--- src/rtl/obi_bank_arbiter.sv ---
`default_nettype none
// =============================================================================
// Module   : obi_bank_arbiter
// Brief    : Round-robin sharing of one OBI slave between NMASTER masters;
//            responses are steered back through an in-order grant-index FIFO.
// Revision : 1.0
// =============================================================================

package obi_bank_arbiter_pkg;
   typedef struct packed {
      logic        req;
      logic        we;
      logic [3:0]  be;
      logic [31:0] addr;
      logic [31:0] wdata;
   } obi_req_t;

   typedef struct packed {
      logic        gnt;
      logic        rvalid;
      logic [31:0] rdata;
   } obi_resp_t;
endpackage

module obi_bank_arbiter
   import obi_bank_arbiter_pkg::*;
#(
   parameter int NMASTER         = 3,
   parameter int MAX_OUTSTANDING = 2
) (
   input  logic      clk_i,
   input  logic      rst_ni,
   input  obi_req_t  master_req_i  [NMASTER],
   output obi_resp_t master_resp_o [NMASTER],
   output obi_req_t  slave_req_o,
   input  obi_resp_t slave_resp_i,
   output logic      busy_o,
   output logic      spurious_rvalid_o
);

   localparam int IDX_W   = (NMASTER > 1) ? $clog2(NMASTER) : 1;
   localparam int c_ptr_w = (MAX_OUTSTANDING > 1) ? $clog2(MAX_OUTSTANDING) : 1;
   localparam int c_cnt_w = $clog2(MAX_OUTSTANDING + 1);

   logic [IDX_W-1:0]   r_rr_ptr;
   logic               r_lock;
   logic [IDX_W-1:0]   r_lock_idx;
   logic [IDX_W-1:0]   r_fifo [MAX_OUTSTANDING];
   logic [c_ptr_w-1:0] r_wr_ptr;
   logic [c_ptr_w-1:0] r_rd_ptr;
   logic [c_cnt_w-1:0] r_count;

   logic [NMASTER-1:0] w_req_vec;
   logic [IDX_W-1:0]   w_sel;
   logic               w_found;
   logic               w_full;
   logic               w_empty;
   logic               w_fwd;
   logic               w_push;
   logic               w_pop;

   for (genvar g = 0; g < NMASTER; g++) begin : g_req_vec
      assign w_req_vec[g] = master_req_i[g].req;
   end

   function automatic logic [c_ptr_w-1:0] next_ptr(input logic [c_ptr_w-1:0] p);
      return (p == c_ptr_w'(MAX_OUTSTANDING - 1)) ? '0 : p + 1'b1;
   endfunction

   // Reverse scan so the candidate closest to rr_ptr is written last and wins.
   always_comb begin
      logic [IDX_W:0] cand;
      cand    = '0;
      w_sel   = r_lock_idx;
      w_found = r_lock;
      if (!r_lock) begin
         for (int k = NMASTER - 1; k >= 0; k--) begin
            cand = {1'b0, r_rr_ptr} + (IDX_W+1)'(k);
            if (cand >= (IDX_W+1)'(NMASTER)) begin
               cand = cand - (IDX_W+1)'(NMASTER);
            end
            if (w_req_vec[cand[IDX_W-1:0]]) begin
               w_sel   = cand[IDX_W-1:0];
               w_found = 1'b1;
            end
         end
      end
   end

   assign w_full  = (r_count == c_cnt_w'(MAX_OUTSTANDING));
   assign w_empty = (r_count == '0);
   assign w_fwd   = rst_ni & w_found & w_req_vec[w_sel] & ~w_full;
   assign w_push  = w_fwd & slave_resp_i.gnt;
   assign w_pop   = rst_ni & slave_resp_i.rvalid & ~w_empty;

   always_comb begin
      slave_req_o = w_fwd ? master_req_i[w_sel] : '0;
      for (int i = 0; i < NMASTER; i++) begin
         master_resp_o[i] = '0;
      end
      if (w_fwd) begin
         master_resp_o[w_sel].gnt = slave_resp_i.gnt;
      end
      if (w_pop) begin
         master_resp_o[r_fifo[r_rd_ptr]].rvalid = 1'b1;
         master_resp_o[r_fifo[r_rd_ptr]].rdata  = slave_resp_i.rdata;
      end
   end

   // Outputs are forced low while reset is held, not just after the next edge.
   assign busy_o            = rst_ni & ((r_count != '0) | r_lock | (|w_req_vec));
   assign spurious_rvalid_o = rst_ni & slave_resp_i.rvalid & w_empty;

   always_ff @(posedge clk_i or negedge rst_ni) begin
      if (!rst_ni) begin
         r_rr_ptr   <= '0;
         r_lock     <= 1'b0;
         r_lock_idx <= '0;
         r_wr_ptr   <= '0;
         r_rd_ptr   <= '0;
         r_count    <= '0;
         for (int i = 0; i < MAX_OUTSTANDING; i++) begin
            r_fifo[i] <= '0;
         end
      end else begin
         if (w_fwd) begin
            r_lock     <= ~slave_resp_i.gnt;
            r_lock_idx <= w_sel;
         end
         if (w_push) begin
            r_fifo[r_wr_ptr] <= w_sel;
            r_wr_ptr         <= next_ptr(r_wr_ptr);
            r_rr_ptr         <= (w_sel == IDX_W'(NMASTER - 1)) ? '0 : w_sel + 1'b1;
         end
         if (w_pop) begin
            r_rd_ptr <= next_ptr(r_rd_ptr);
         end
         if (w_push && !w_pop) begin
            r_count <= r_count + 1'b1;
         end else if (!w_push && w_pop) begin
            r_count <= r_count - 1'b1;
         end
      end
   end

endmodule
`default_nettype wire

--- config.mk ---
export PLATFORM = asap7
export DESIGN_NAME = obi_bank_arbiter
export DESIGN_NICKNAME = d
export VERILOG_FILES = /design/src/rtl/obi_bank_arbiter.sv
export SDC_FILE = /design/constraint.sdc
export NUM_CORES = 1
export LEC_CHECK = 0
export BUFFER_PORTS_ARGS = -buffer_cell BUFx3_ASAP7_75t_R
export CORE_MARGIN = 1.2
export CORE_UTILIZATION = 35
export CORNER = WC
export CTS_BUF_LIST = BUFx16f_ASAP7_75t_R
export CTS_CLUSTER_SIZE = 25
export DETAILED_ROUTE_END_ITERATION = 12
export PLACE_DENSITY = 0.79
export RECOVER_POWER = 100
export SETUP_SLACK_MARGIN = 50.0
export SLEW_MARGIN = 40
export SYNTH_ARGS = -nofsm -noshare
export SYNTH_HDL_FRONTEND = slang
export SYNTH_SLANG_ARGS = --single-unit
--- constraint.sdc ---
# times in ps, capacitances in fF
create_clock -name clk_i -period 520 [get_ports clk_i]
set_input_delay 26 -clock clk_i [delete_from_list [all_inputs] [get_ports clk_i]]
set_output_delay 26 -clock clk_i [all_outputs]
set_load 5 [all_outputs]
==> results.md, run 1 <==
- Worst Path Buf+Inv: 3
- Post-synth top area cell: AND2x2
- Failing checks: setup timing
- Avg Inst Size Synth: 0.1021 sq um
- Vias in the first global route: just under 7000
- Slew @ Worst Pin: 168.5 ps
- CP max-delay cell: DFFASRHQNx1
- Psw: 0.4036 mW
- Die area: roughly 220 sq um
- Drt initial violations: about 190
- Mapped cell area: 54.70 sq um
- R2r startpoint: r_rr_ptr[0]
- Switching Share: 0.4547
- DP HPWL: about 2100 microns
- Register area: ~5 sq um
- Mapped Cells: about 540
- ANT cells: 0
- Ys Warns: 1
- Kind of critical path: register to primary output
- Yosys top cell area share: 0.2431
- Grt ovf: 0
- Fin cells: about 1100
- Cts bufs inserted: 3
- Skew final: 1.217 ps
- Crit path launch: r_rr_ptr[0]
- Endpoints failing setup: 77
- Worst hold path class: input port to async pin
- Remaining routing DRC violations: 0
- Crit. End Element: primary output
- CTS Buffer Depth: 2
- Core Rows: 45
- Peak Freq: 1698 MHz
- Top cells by area in the synthesized netlist: AND2x2 24%, AO22x1 17%, AND3x1 13%, AO21x1 12%, DFFASRHQNx1 9.0%
- Clock sink total: 13
- Vias: 7184
- TritonRoute pass-1 iters: 4
- Place WS: -3.444 ps
- R2R depth: 10
- Wire length per cell: between 2 and 3 microns
- Critical Path, Cell by Cell: BUFx3 > OR3x1 > OA211x2 > AOI21x1 > BUFx5 > AO22x1 > AND2x4 > BUFx3
- Netlist cell types: 27
- Pin count of the biggest net entering global routing: 52
- Post-synthesis sequential area ratio: 0.09009
- # fillers: roughly 800
- Die width: between 10 and 15 microns
- Final ANT Viol Nets: 0
- Critical Path Fanout Max: 51
- Maxcap violations: 0
- Top Family by Delay on Critical Path: compound AO/OA/AOI/OAI gates
- Vias/cell: approximately 6.8
- Pwr Density: between 8000 and 9000 mW/mm^2
- Worst skew pair latency: a little under 50 ps
- Routed wire length: 2695 microns
- FF+latch count, synth: 13
- Placer Congestion: just under 0.6
- Multi-input gate area: ~48 sq um
- I/O pin cnt: 420
- Combinational power share: 0.894
- Clk pwr share: 0.046
- Starting Density: 0.3625
- Ratio of cells with drive above 1 in the final layout: 0.6906
- First-pass GRT wire length: just under 4000 microns
- Top cell by count, worst path: BUFx3
- Final WS setup: -68.81 ps
- Relative slew slack: 0.4734
- CP max stage delay: ~97 ps
- Startpoint Class: register
- H-tree Lvls: 1
- Internal: between 0.4 and 0.5 mW
- Placed Cells: slightly above 1000
- Worst-path clk slew: about 12 ps
- Seq pwr share: 0.059
- Tcrit/Tclk final: 1.132
- R2r setup slk: -13 ps
- Fin nets: ~1200
- Fin. Hold Viols: 0
- TNS Setup: -4115 ps
- Worst Path Required: slightly below 500 ps
- CP arrival: around 560 ps
- Crit Reg-Reg Endpoint: r_lock
- Commonest non-fill, non-tap cells in the layout: 252 x BUFx3, 124 x BUFx2, 100 x AND2x2
- Root buffer cell: BUFx16f
- CTS tree: built
- Final core occ: 0.6862
- Lkg Pwr: 2008 nW
- Max Transition Viols Final: 0
- Min Tclk post-route: slightly below 600 ps
- RSZ-0062 raised after global routing: true
- Area grow syn2layout: 89.29%
- Core area: ~150 sq um
- Die height: between 10 and 15 microns
- Number of port buffers: around 420
- Max VDD drop: 3.034 mV
- Run status: complete, but fails checks
- GRT Overall Usage: 0.1393
- Commonest non-fill, non-tap cell in the layout: BUFx3
## metrics by stage
stage               cell area (sq um)  hold slack, ps  power [mW]
global route                    103.5           17.90      0.9162
detailed placement              95.40           33.58      0.7367
floorplan                       58.57          -2.248      0.6001
global placement                95.40           32.95      0.7368
finish                          103.5           14.12      0.8875
CTS                             103.9           4.341      0.8695
## synth_stat cells
| library cell | n |
|---|---|
| AO22x1 | 70 |
| AOI221x1 | 1 |
| AND2x4 | 17 |
| DFFASRHQNx1 | 13 |
| BUFx2 | 49 |
| OR5x1 | 1 |
| BUFx4f | 1 |
| OAI22x1 | 1 |
| AND4x1 | 6 |
| AO21x1 | 75 |
| NOR2x2 | 1 |
| OR3x1 | 6 |
| NAND2x1 | 7 |
| XNOR2x2 | 4 |
| OAI21x1 | 3 |
| AND3x1 | 80 |
| TIEHIx1 | 1 |
| AO221x1 | 2 |
| NOR2x1 | 2 |
| BUFx3 | 8 |
| OA211x2 | 1 |
| AOI21x1 | 8 |
| OR2x2 | 2 |
| INVx1 | 14 |
| OA21x2 | 10 |
| BUFx6f | 1 |
| AND2x2 | 152 |
## cells by family after synthesis
logic type,Yosys count,share of synthesized area
flip-flops,13,0.09009
AO/OA/AOI/OAI,171,0.3438
AND/OR/NAND/NOR,274,0.4595
other,1,0.0007996
buffers and inverters,73,0.09408
XOR/XNOR,4,0.01173
## layer usage
metal | share of wire | global-route usage | routed length [microns] | vias up
M7 | 0 | 0 | 0 | -
M6 | 0 | 0 | 0 | 0
M5 | 0.097 | 0.07829 | 262 | 0
M4 | 0.19 | 0.1206 | 507 | 218
M3 | 0.41 | 0.2408 | 1093 | 709
M2 | 0.31 | 0.2535 | 832 | 3527
M1 | - | - | - | 2730
## worst max-delay path by stage
stage,endpoint,slack [ps],depth (start not counted)
floorplan,slave_req_o[10],-14,10
global placement,slave_req_o[63],-0.4,9
detailed placement,slave_req_o[63],-3,9
CTS,slave_req_o[63],-52,8
global route,slave_req_o[67],-77,8
finish,slave_req_o[63],-69,8
## power by group through the flow
stage / combinational (mW) / clock, mW / sequential [mW]
final: 0.794 / 0.0413 / 0.0525
after global routing: 0.820 / 0.0422 / 0.0535
after global placement: 0.684 / 0 / 0.0527
after CTS: 0.776 / 0.0412 / 0.0527
after floorplan: 0.550 / 0 / 0.0497
after detailed placement: 0.684 / 0 / 0.0530
## repair_timing
item	CTS	global route
hold endpoints to repair	13	0
hold buffers	1	0
pin swaps	20	12
setup endpoints to repair	181	104
resized for setup	165	13
cloned	9	1
setup buffers	8	7
## sequential cells by signal (all words and copies together), names as in the netlist
register and count:
r_rd_ptr 1, r_lock 1, r_rr_ptr 2, r_count 2, r_lock_idx 2, r_wr_ptr 1, r_fifo 4
## layout make-up
type / instances / share of cell area
clock inverters: 1 / 0.0004224
tie cells: 13 / 0.005491
inverters: 14 / 0.005914
well taps: 90 / 0.02535
flip-flops and latches: 13 / 0.04759
repair buffers: 467 / 0.4420
multi-input cells: 452 / 0.4640
clock buffers: 3 / 0.009293
(Power assumes the default switching activity.)
==> run 2, diff against run 1 <==
--- a/config.mk
+++ b/config.mk
@@ -6,13 +6,13 @@
 export NUM_CORES = 1
 export LEC_CHECK = 0
 export BUFFER_PORTS_ARGS = -buffer_cell BUFx3_ASAP7_75t_R
-export CORE_MARGIN = 1.2
-export CORE_UTILIZATION = 35
+export CORE_AREA = 0.8 0.8 13.8 14
 export CORNER = WC
 export CTS_BUF_LIST = BUFx16f_ASAP7_75t_R
 export CTS_CLUSTER_SIZE = 25
 export DETAILED_ROUTE_END_ITERATION = 12
-export PLACE_DENSITY = 0.79
+export DIE_AREA = 0 0 14.6 14.8
+export PLACE_DENSITY = 0.74
 export RECOVER_POWER = 100
 export SETUP_SLACK_MARGIN = 50.0
 export SLEW_MARGIN = 40
==> run 2 against run 1 <==
Against the previous run: the flow still finishes with violations (setup timing); sequential share of layout area shrank 0.11 points; largest cell class unchanged; maximum frequency grew 1.7%; clock skew grew 0.19 ps; cell count grew 2.3%; cell area grew 2.3%; sequential power shrank 1%; total power grew 6.7%; critical path depth grew 2; die area shrank 2.7%; via count grew 3.9%.
==> results.md, run 2 (synthesis results as in run 1) <==
- Core Rows: 48
- Maxcap violations: 0
- Routed wl M4: between 400 and 500 microns
- Clock sink total: 13
- Fin. Hold Viols: 0
- Die area: 216.1 sq um
- Hold WS: roughly 5.3 ps
- DP HPWL: 1995 microns
- Worst hold path class: input port to async pin
- Max VDD drop: 3.792 mV
- Commonest non-fill, non-tap cell in the layout: BUFx3
- TNS Setup: -3520 ps
- Number of port buffers: roughly 420
- Skew final: 1.409 ps
- Failing checks: setup timing
- Vias in the first global route: a little under 7000
- Critical Path Fanout Max: 22
- Commonest non-fill, non-tap cells in the layout: 271 x BUFx3, 115 x BUFx2, 100 x AND2x2
- Area grow syn2layout: 93.66%
- Endpoints failing setup: 73
- Internal: 0.5201 mW
- Vias/cell: between 6 and 7
- ANT cells: 0
- Final WS setup: -58.94 ps
- Root buffer cell: BUFx16f
- Startpoint Class: register
- CP arrival: ~550 ps
- I/O pin cnt: 420
- Crit. End Element: primary output
- Slew @ Worst Pin: between 150 and 200 ps
- Vias: approximately 7500
- Drt initial violations: between 200 and 250
- CTS Buffer Depth: 2
- Wire length per cell: ~2.5 microns
- Die width: between 10 and 15 microns
- WL M2: 880 microns
- RSZ-0062 raised after global routing: true
- Final ANT Viol Nets: 0
- TritonRoute pass-1 iters: 3
- Routed wire length: approximately 2700 microns
- Grt ovf: 0
- Cts bufs inserted: 3
- Peak Freq: ~1700 MHz
- Lkg Pwr: about 2000 nW
- Clk pwr share: 0.043
- Pwr Density: 8937 mW/mm^2
- Pin count of the biggest net entering global routing: 52
- CTS tree: built
- Core area: approximately 170 sq um
- Switching Share: 0.4485
- Run status: complete, but fails checks
- Placer Congestion: slightly above 0.6
- Worst-path clk slew: approximately 12 ps
- M3 WL post-DR: between 1000 and 1500 microns
- Worst skew pair latency: 49 ps
- Total chip power: roughly 0.95 mW
- Starting Density: 0.3257
- Die height: 14.80 microns
- First-pass GRT wire length: between 3000 and 4000 microns
- Kind of critical path: register to primary output
- Combinational power share: 0.902
- Min Tclk post-route: around 580 ps
- Ratio of cells with drive above 1 in the final layout: 0.7115
- Tcrit/Tclk final: 1.113
- Seq pwr share: 0.055
- Remaining routing DRC violations: 0
- Relative slew slack: 0.4045
- Worst Path Required: a little under 500 ps
- Psw: around 0.42 mW
- Max Transition Viols Final: 0
- Most flop-heavy register: r_fifo
- Max reg flops: 4
- H-tree Lvls: 1
- GRT Overall Usage: 0.1359
- Fin nets: ~1200
[run 2: cell count changes in the layout (fill, tap and decap cells not counted), moves of 2 or more]
cell and delta:
AO22x1 -13, AO22x2 +13, BUFx2 -9, BUFx3 +19
BUFx4f +2, BUFx5 -2, BUFx6f +2, OA21x2 +7
[run 2: through the flow]
| stage | instance area (sq um) | util | std cells | worst slack, ps |
|---|---|---|---|---|
| after global placement | 96.16 | 0.5725 | 1033 | -3.620 |
| after global routing | 105.9 | 0.6307 | 1077 | -70.72 |
| after CTS | 103.2 | 0.6142 | 1054 | -54.05 |
| final | 105.9 | 0.6307 | 1077 | -58.94 |
| after floorplan | 58.57 | - | 548 | -14.06 |
| after detailed placement | 96.16 | 0.5725 | 1033 | -6.306 |
[run 2: cell type report]
cell class | instances | area [sq um]
clock buffers | 3 | 0.9623
fillers | 950 | 62.02
well taps | 96 | 2.799
flip-flops and latches | 13 | 4.928
multi-input cells | 459 | 49.06
repair buffers | 478 | 46.96
tie cells | 13 | 0.5686
clock inverters | 1 | 0.04374
inverters | 14 | 0.6124
[run 2: power groups by stage]
| stage | clock (mW) | combinational [mW] | sequential [mW] |
|---|---|---|---|
| 2_1_floorplan | 0 | 0.550 | 0.0497 |
| 3_3_place_gp | 0 | 0.697 | 0.0531 |
| 3_5_place_dp | 0 | 0.697 | 0.0536 |
| 4_1_cts | 0.0415 | 0.788 | 0.0532 |
| 5_1_grt | 0.0430 | 0.880 | 0.0532 |
| 6_report | 0.0411 | 0.854 | 0.0520 |
[run 2: layer usage]
metal  part of all wire  vias to the layer above  GRT usage
M5                 0.12                        0    0.08525
M3                 0.39                      705     0.2232
M6                    0                        0          0
M4                 0.17                      291    0.09781
M2                 0.32                     3688     0.2718
M7                    0                        -          0
M1                    -                     2780          -
[run 2: critical path: stages, from the launching register on]
cell         delay [ps]
DFFASRHQNx1         101
BUFx3                46
OR3x1                44
OA211x2              57
AOI21x1              27
BUFx6f               34
NOR2x2               27
BUFx6f               46
AO22x1               52
AND2x4               33
BUFx6f               29
[run 2: path summary, 6_finish.rpt]
kind	slack (ps)	startpoint	end	cells after the start
setup / recovery	-59	r_rr_ptr[0]	slave_req_o[7]	10
hold / removal	5	rst_ni	r_fifo[0]	2
setup reg to reg	0.5	r_rr_ptr[0]	r_fifo[3]	9
hold reg to reg	94	r_fifo[0]	r_fifo[0]	1
max in group asynchronous	495	rst_ni	r_rr_ptr[1]	2
min in group clk_i	39	master_req_i[139]	r_rr_ptr[1]	3
[run 2: timing repair]
item                       4_1_cts  5_1_grt
setup endpoints to repair      180      153
gates cloned                     9       13
hold buffers                     1        0
pin swaps                       12       14
setup buffers                    7       10
gates resized for setup        142       60
hold endpoints to repair        13        0
==> run 3, diff against run 2 <==
--- a/config.mk
+++ b/config.mk
@@ -6,13 +6,15 @@
 export NUM_CORES = 1
 export LEC_CHECK = 0
 export BUFFER_PORTS_ARGS = -buffer_cell BUFx3_ASAP7_75t_R
-export CORE_AREA = 0.8 0.8 13.8 14
+export CELL_PAD_IN_SITES_DETAIL_PLACEMENT = 1
+export CELL_PAD_IN_SITES_GLOBAL_PLACEMENT = 1
+export CORE_MARGIN = 0.75
+export CORE_UTILIZATION = 23
 export CORNER = WC
 export CTS_BUF_LIST = BUFx16f_ASAP7_75t_R
 export CTS_CLUSTER_SIZE = 25
 export DETAILED_ROUTE_END_ITERATION = 12
-export DIE_AREA = 0 0 14.6 14.8
-export PLACE_DENSITY = 0.74
+export PLACE_DENSITY_LB_ADDON = 0.1
 export RECOVER_POWER = 100
 export SETUP_SLACK_MARGIN = 50.0
 export SLEW_MARGIN = 40
==> run 3 against run 2 <==
Against the previous run: the flow still finishes with violations (setup timing); cell area up 2.8%; sequential share of layout area is 0.13 points lower; count of clock-buffer cells in the layout is the same; die area up 33%; non-clock buffer count rose by 17; global-route usage fell by 2.1 points; via count fell by 1.6%; clock power grew 4%; core utilization down 16 points; sequential cell count unchanged; largest cell class is now buffers; highest routed layer unchanged.
==> results.md, run 3 (synthesis results as in run 1) <==
- CP arrival: approximately 550 ps
- Peak Freq: 1729 MHz
- Worst skew pair latency: between 40 and 50 ps
- Worst-path clk slew: about 13 ps
- Dpl cell area: about 97 sq um
- Max VDD drop: a little over 4 mV
- Relative slew slack: 0.6424
- Internal: about 0.57 mW
- Final WS setup: -58.54 ps
- Max reg flops: 4
- Final ANT Viol Nets: 0
- Worst Path Required: between 400 and 500 ps
- Vias in the first global route: between 7000 and 8000
- Kind of critical path: register to primary output
- Routed wire length: just under 3000 microns
- Core area: 232.7 sq um
- Clk pwr share: 0.042
- Fin cells: 1103
- Seq pwr share: 0.051
- Final core occ: 0.4680
- I/O pin cnt: between 400 and 500
- Finished layout cell area: around 110 sq um
- GRT Overall Usage: 0.1149
- Slew @ Worst Pin: around 110 ps
- Min Tclk post-route: approximately 580 ps
- Endpoints failing setup: 81
- Placer Congestion: 0.5936
- Wire length per cell: 2.659 microns
- Most flop-heavy register: r_fifo
- # fillers: 1719
- Crit. End Element: primary output
- Number of port buffers: roughly 420
- Vias: around 7300
- First-pass GRT wire length: between 4000 and 5000 microns
- Grt ovf: 0
- Lkg Pwr: about 2100 nW
- Vias/cell: 6.656
- ANT cells: 0
- Remaining routing DRC violations: 0
- Psw: around 0.44 mW
- Pin count of the biggest net entering global routing: 53
- Run status: complete, but fails checks
- CTS Buffer Depth: 2
- Startpoint Class: register
- Fin nets: approximately 1200
- Ratio of cells with drive above 1 in the final layout: 0.7518
- Total chip power: just over 1 mW
- Cts bufs inserted: 3
- Combinational power share: 0.907
- Pwr Density: approximately 9300 mW/mm^2
- Die width: about 17 microns
- Worst hold path class: input port to async pin
- Skew final: approximately 2 ps
- RSZ-0062 raised after global routing: true
- Tcrit/Tclk final: 1.113
- Critical Path Fanout Max: 8
- Commonest non-fill, non-tap cells in the layout: 260 x BUFx3, 124 x BUFx2, 99 x AND2x2
- TNS Setup: -3924 ps
- Fin. Hold Viols: 0
- Starting Density: 0.2351
- Commonest non-fill, non-tap cell in the layout: BUFx3
- Die area: ~290 sq um
- Maxcap violations: 0
- Drt initial violations: 82
- CTS tree: built
- H-tree Lvls: 1
- Failing checks: setup timing
- Area grow syn2layout: 99.10%
- Placed Cells: 1056
- Max Transition Viols Final: 0
- Clock sink total: 13
- TritonRoute pass-1 iters: 4
- Root buffer cell: BUFx16f
- Die height: between 15 and 20 microns
- Switching Share: 0.4364
- Core Rows: between 50 and 60
- DP HPWL: ~2300 microns
-- run 3: cell types whose count changed in the layout (fill, tap and decap cells not counted), sizes merged --
cell and delta:
BUF +17, NOR2 +1, OA21 -8
-- run 3: worst paths after layout --
| path | startpoint | to | slack (ps) | depth (start not counted) |
|---|---|---|---|---|
| min in group clk_i | master_req_i[139] | r_rr_ptr[1] | 36 | 3 |
| setup / recovery | r_rr_ptr[0] | slave_req_o[14] | -59 | 11 |
| hold / removal | rst_ni | r_count[1] | 15 | 2 |
| setup reg to reg | r_rr_ptr[0] | r_rr_ptr[0] | -17 | 12 |
| hold reg to reg | r_fifo[0] | r_fifo[0] | 93 | 1 |
| max in group asynchronous | rst_ni | r_rr_ptr[0] | 479 | 2 |
-- run 3: power by group through the flow --
stage	sequential, mW	combinational, mW	clock (mW)
floorplan	0.0497	0.550	0
CTS	0.0516	0.852	0.0427
detailed placement	0.0533	0.704	0
global route	0.0525	0.955	0.0438
global placement	0.0528	0.699	0
finish	0.0517	0.921	0.0426
-- run 3: layer usage --
layer	vias up	track usage	wire length, microns
M4	282	0.07709	428
M2	3658	0.1981	888
M7	-	0	0
M3	617	0.2234	1280
M5	0	0.06941	336
M1	2785	-	-
M6	0	0	0
-- run 3: critical path, cell delays in order (launching register included) --
cell and delay [ps]:
DFFASRHQNx1 99, BUFx3 46, NAND2x1 20, OA21x2 36, OA211x2 43, AO221x1 49, OA21x2 43, NOR2x2 24
BUFx6f 43, BUFx12f 33, AND2x4 31, BUFx6f 29
-- run 3: per-stage QoR --
| stage | hold slack, ps | setup WS, ps |
|---|---|---|
| 6_report | 15.28 | -58.54 |
| 5_1_grt | 18.93 | -69.04 |
| 4_1_cts | 4.908 | -50.94 |
| 3_5_place_dp | 35.42 | -17.98 |
| 3_3_place_gp | 35.23 | -10.72 |
| 2_1_floorplan | -2.248 | -14.06 |
-- run 3: cell type report --
class / count / area (sq um) / area share
Sequential cell: 13 / 4.928 / 0.04525
Inverter: 14 / 0.6124 / 0.005622
Clock buffer: 3 / 0.9623 / 0.008835
Tie cell: 13 / 0.5686 / 0.005221
Clock inverter: 1 / 0.05832 / 0.0005355
Tap cell: 112 / 3.266 / 0.02999
Timing Repair Buffer: 495 / 49.54 / 0.4549
Multi-Input combinational cell: 452 / 48.97 / 0.4497
-- run 3: timing repair --
item	CTS	global route
setup buffers	14	9
pin swaps	18	43
hold buffers	1	0
resized for setup	206	80
endpoints found under the setup margin	173	85
endpoints found under the hold margin	13	0
gates cloned	13	6
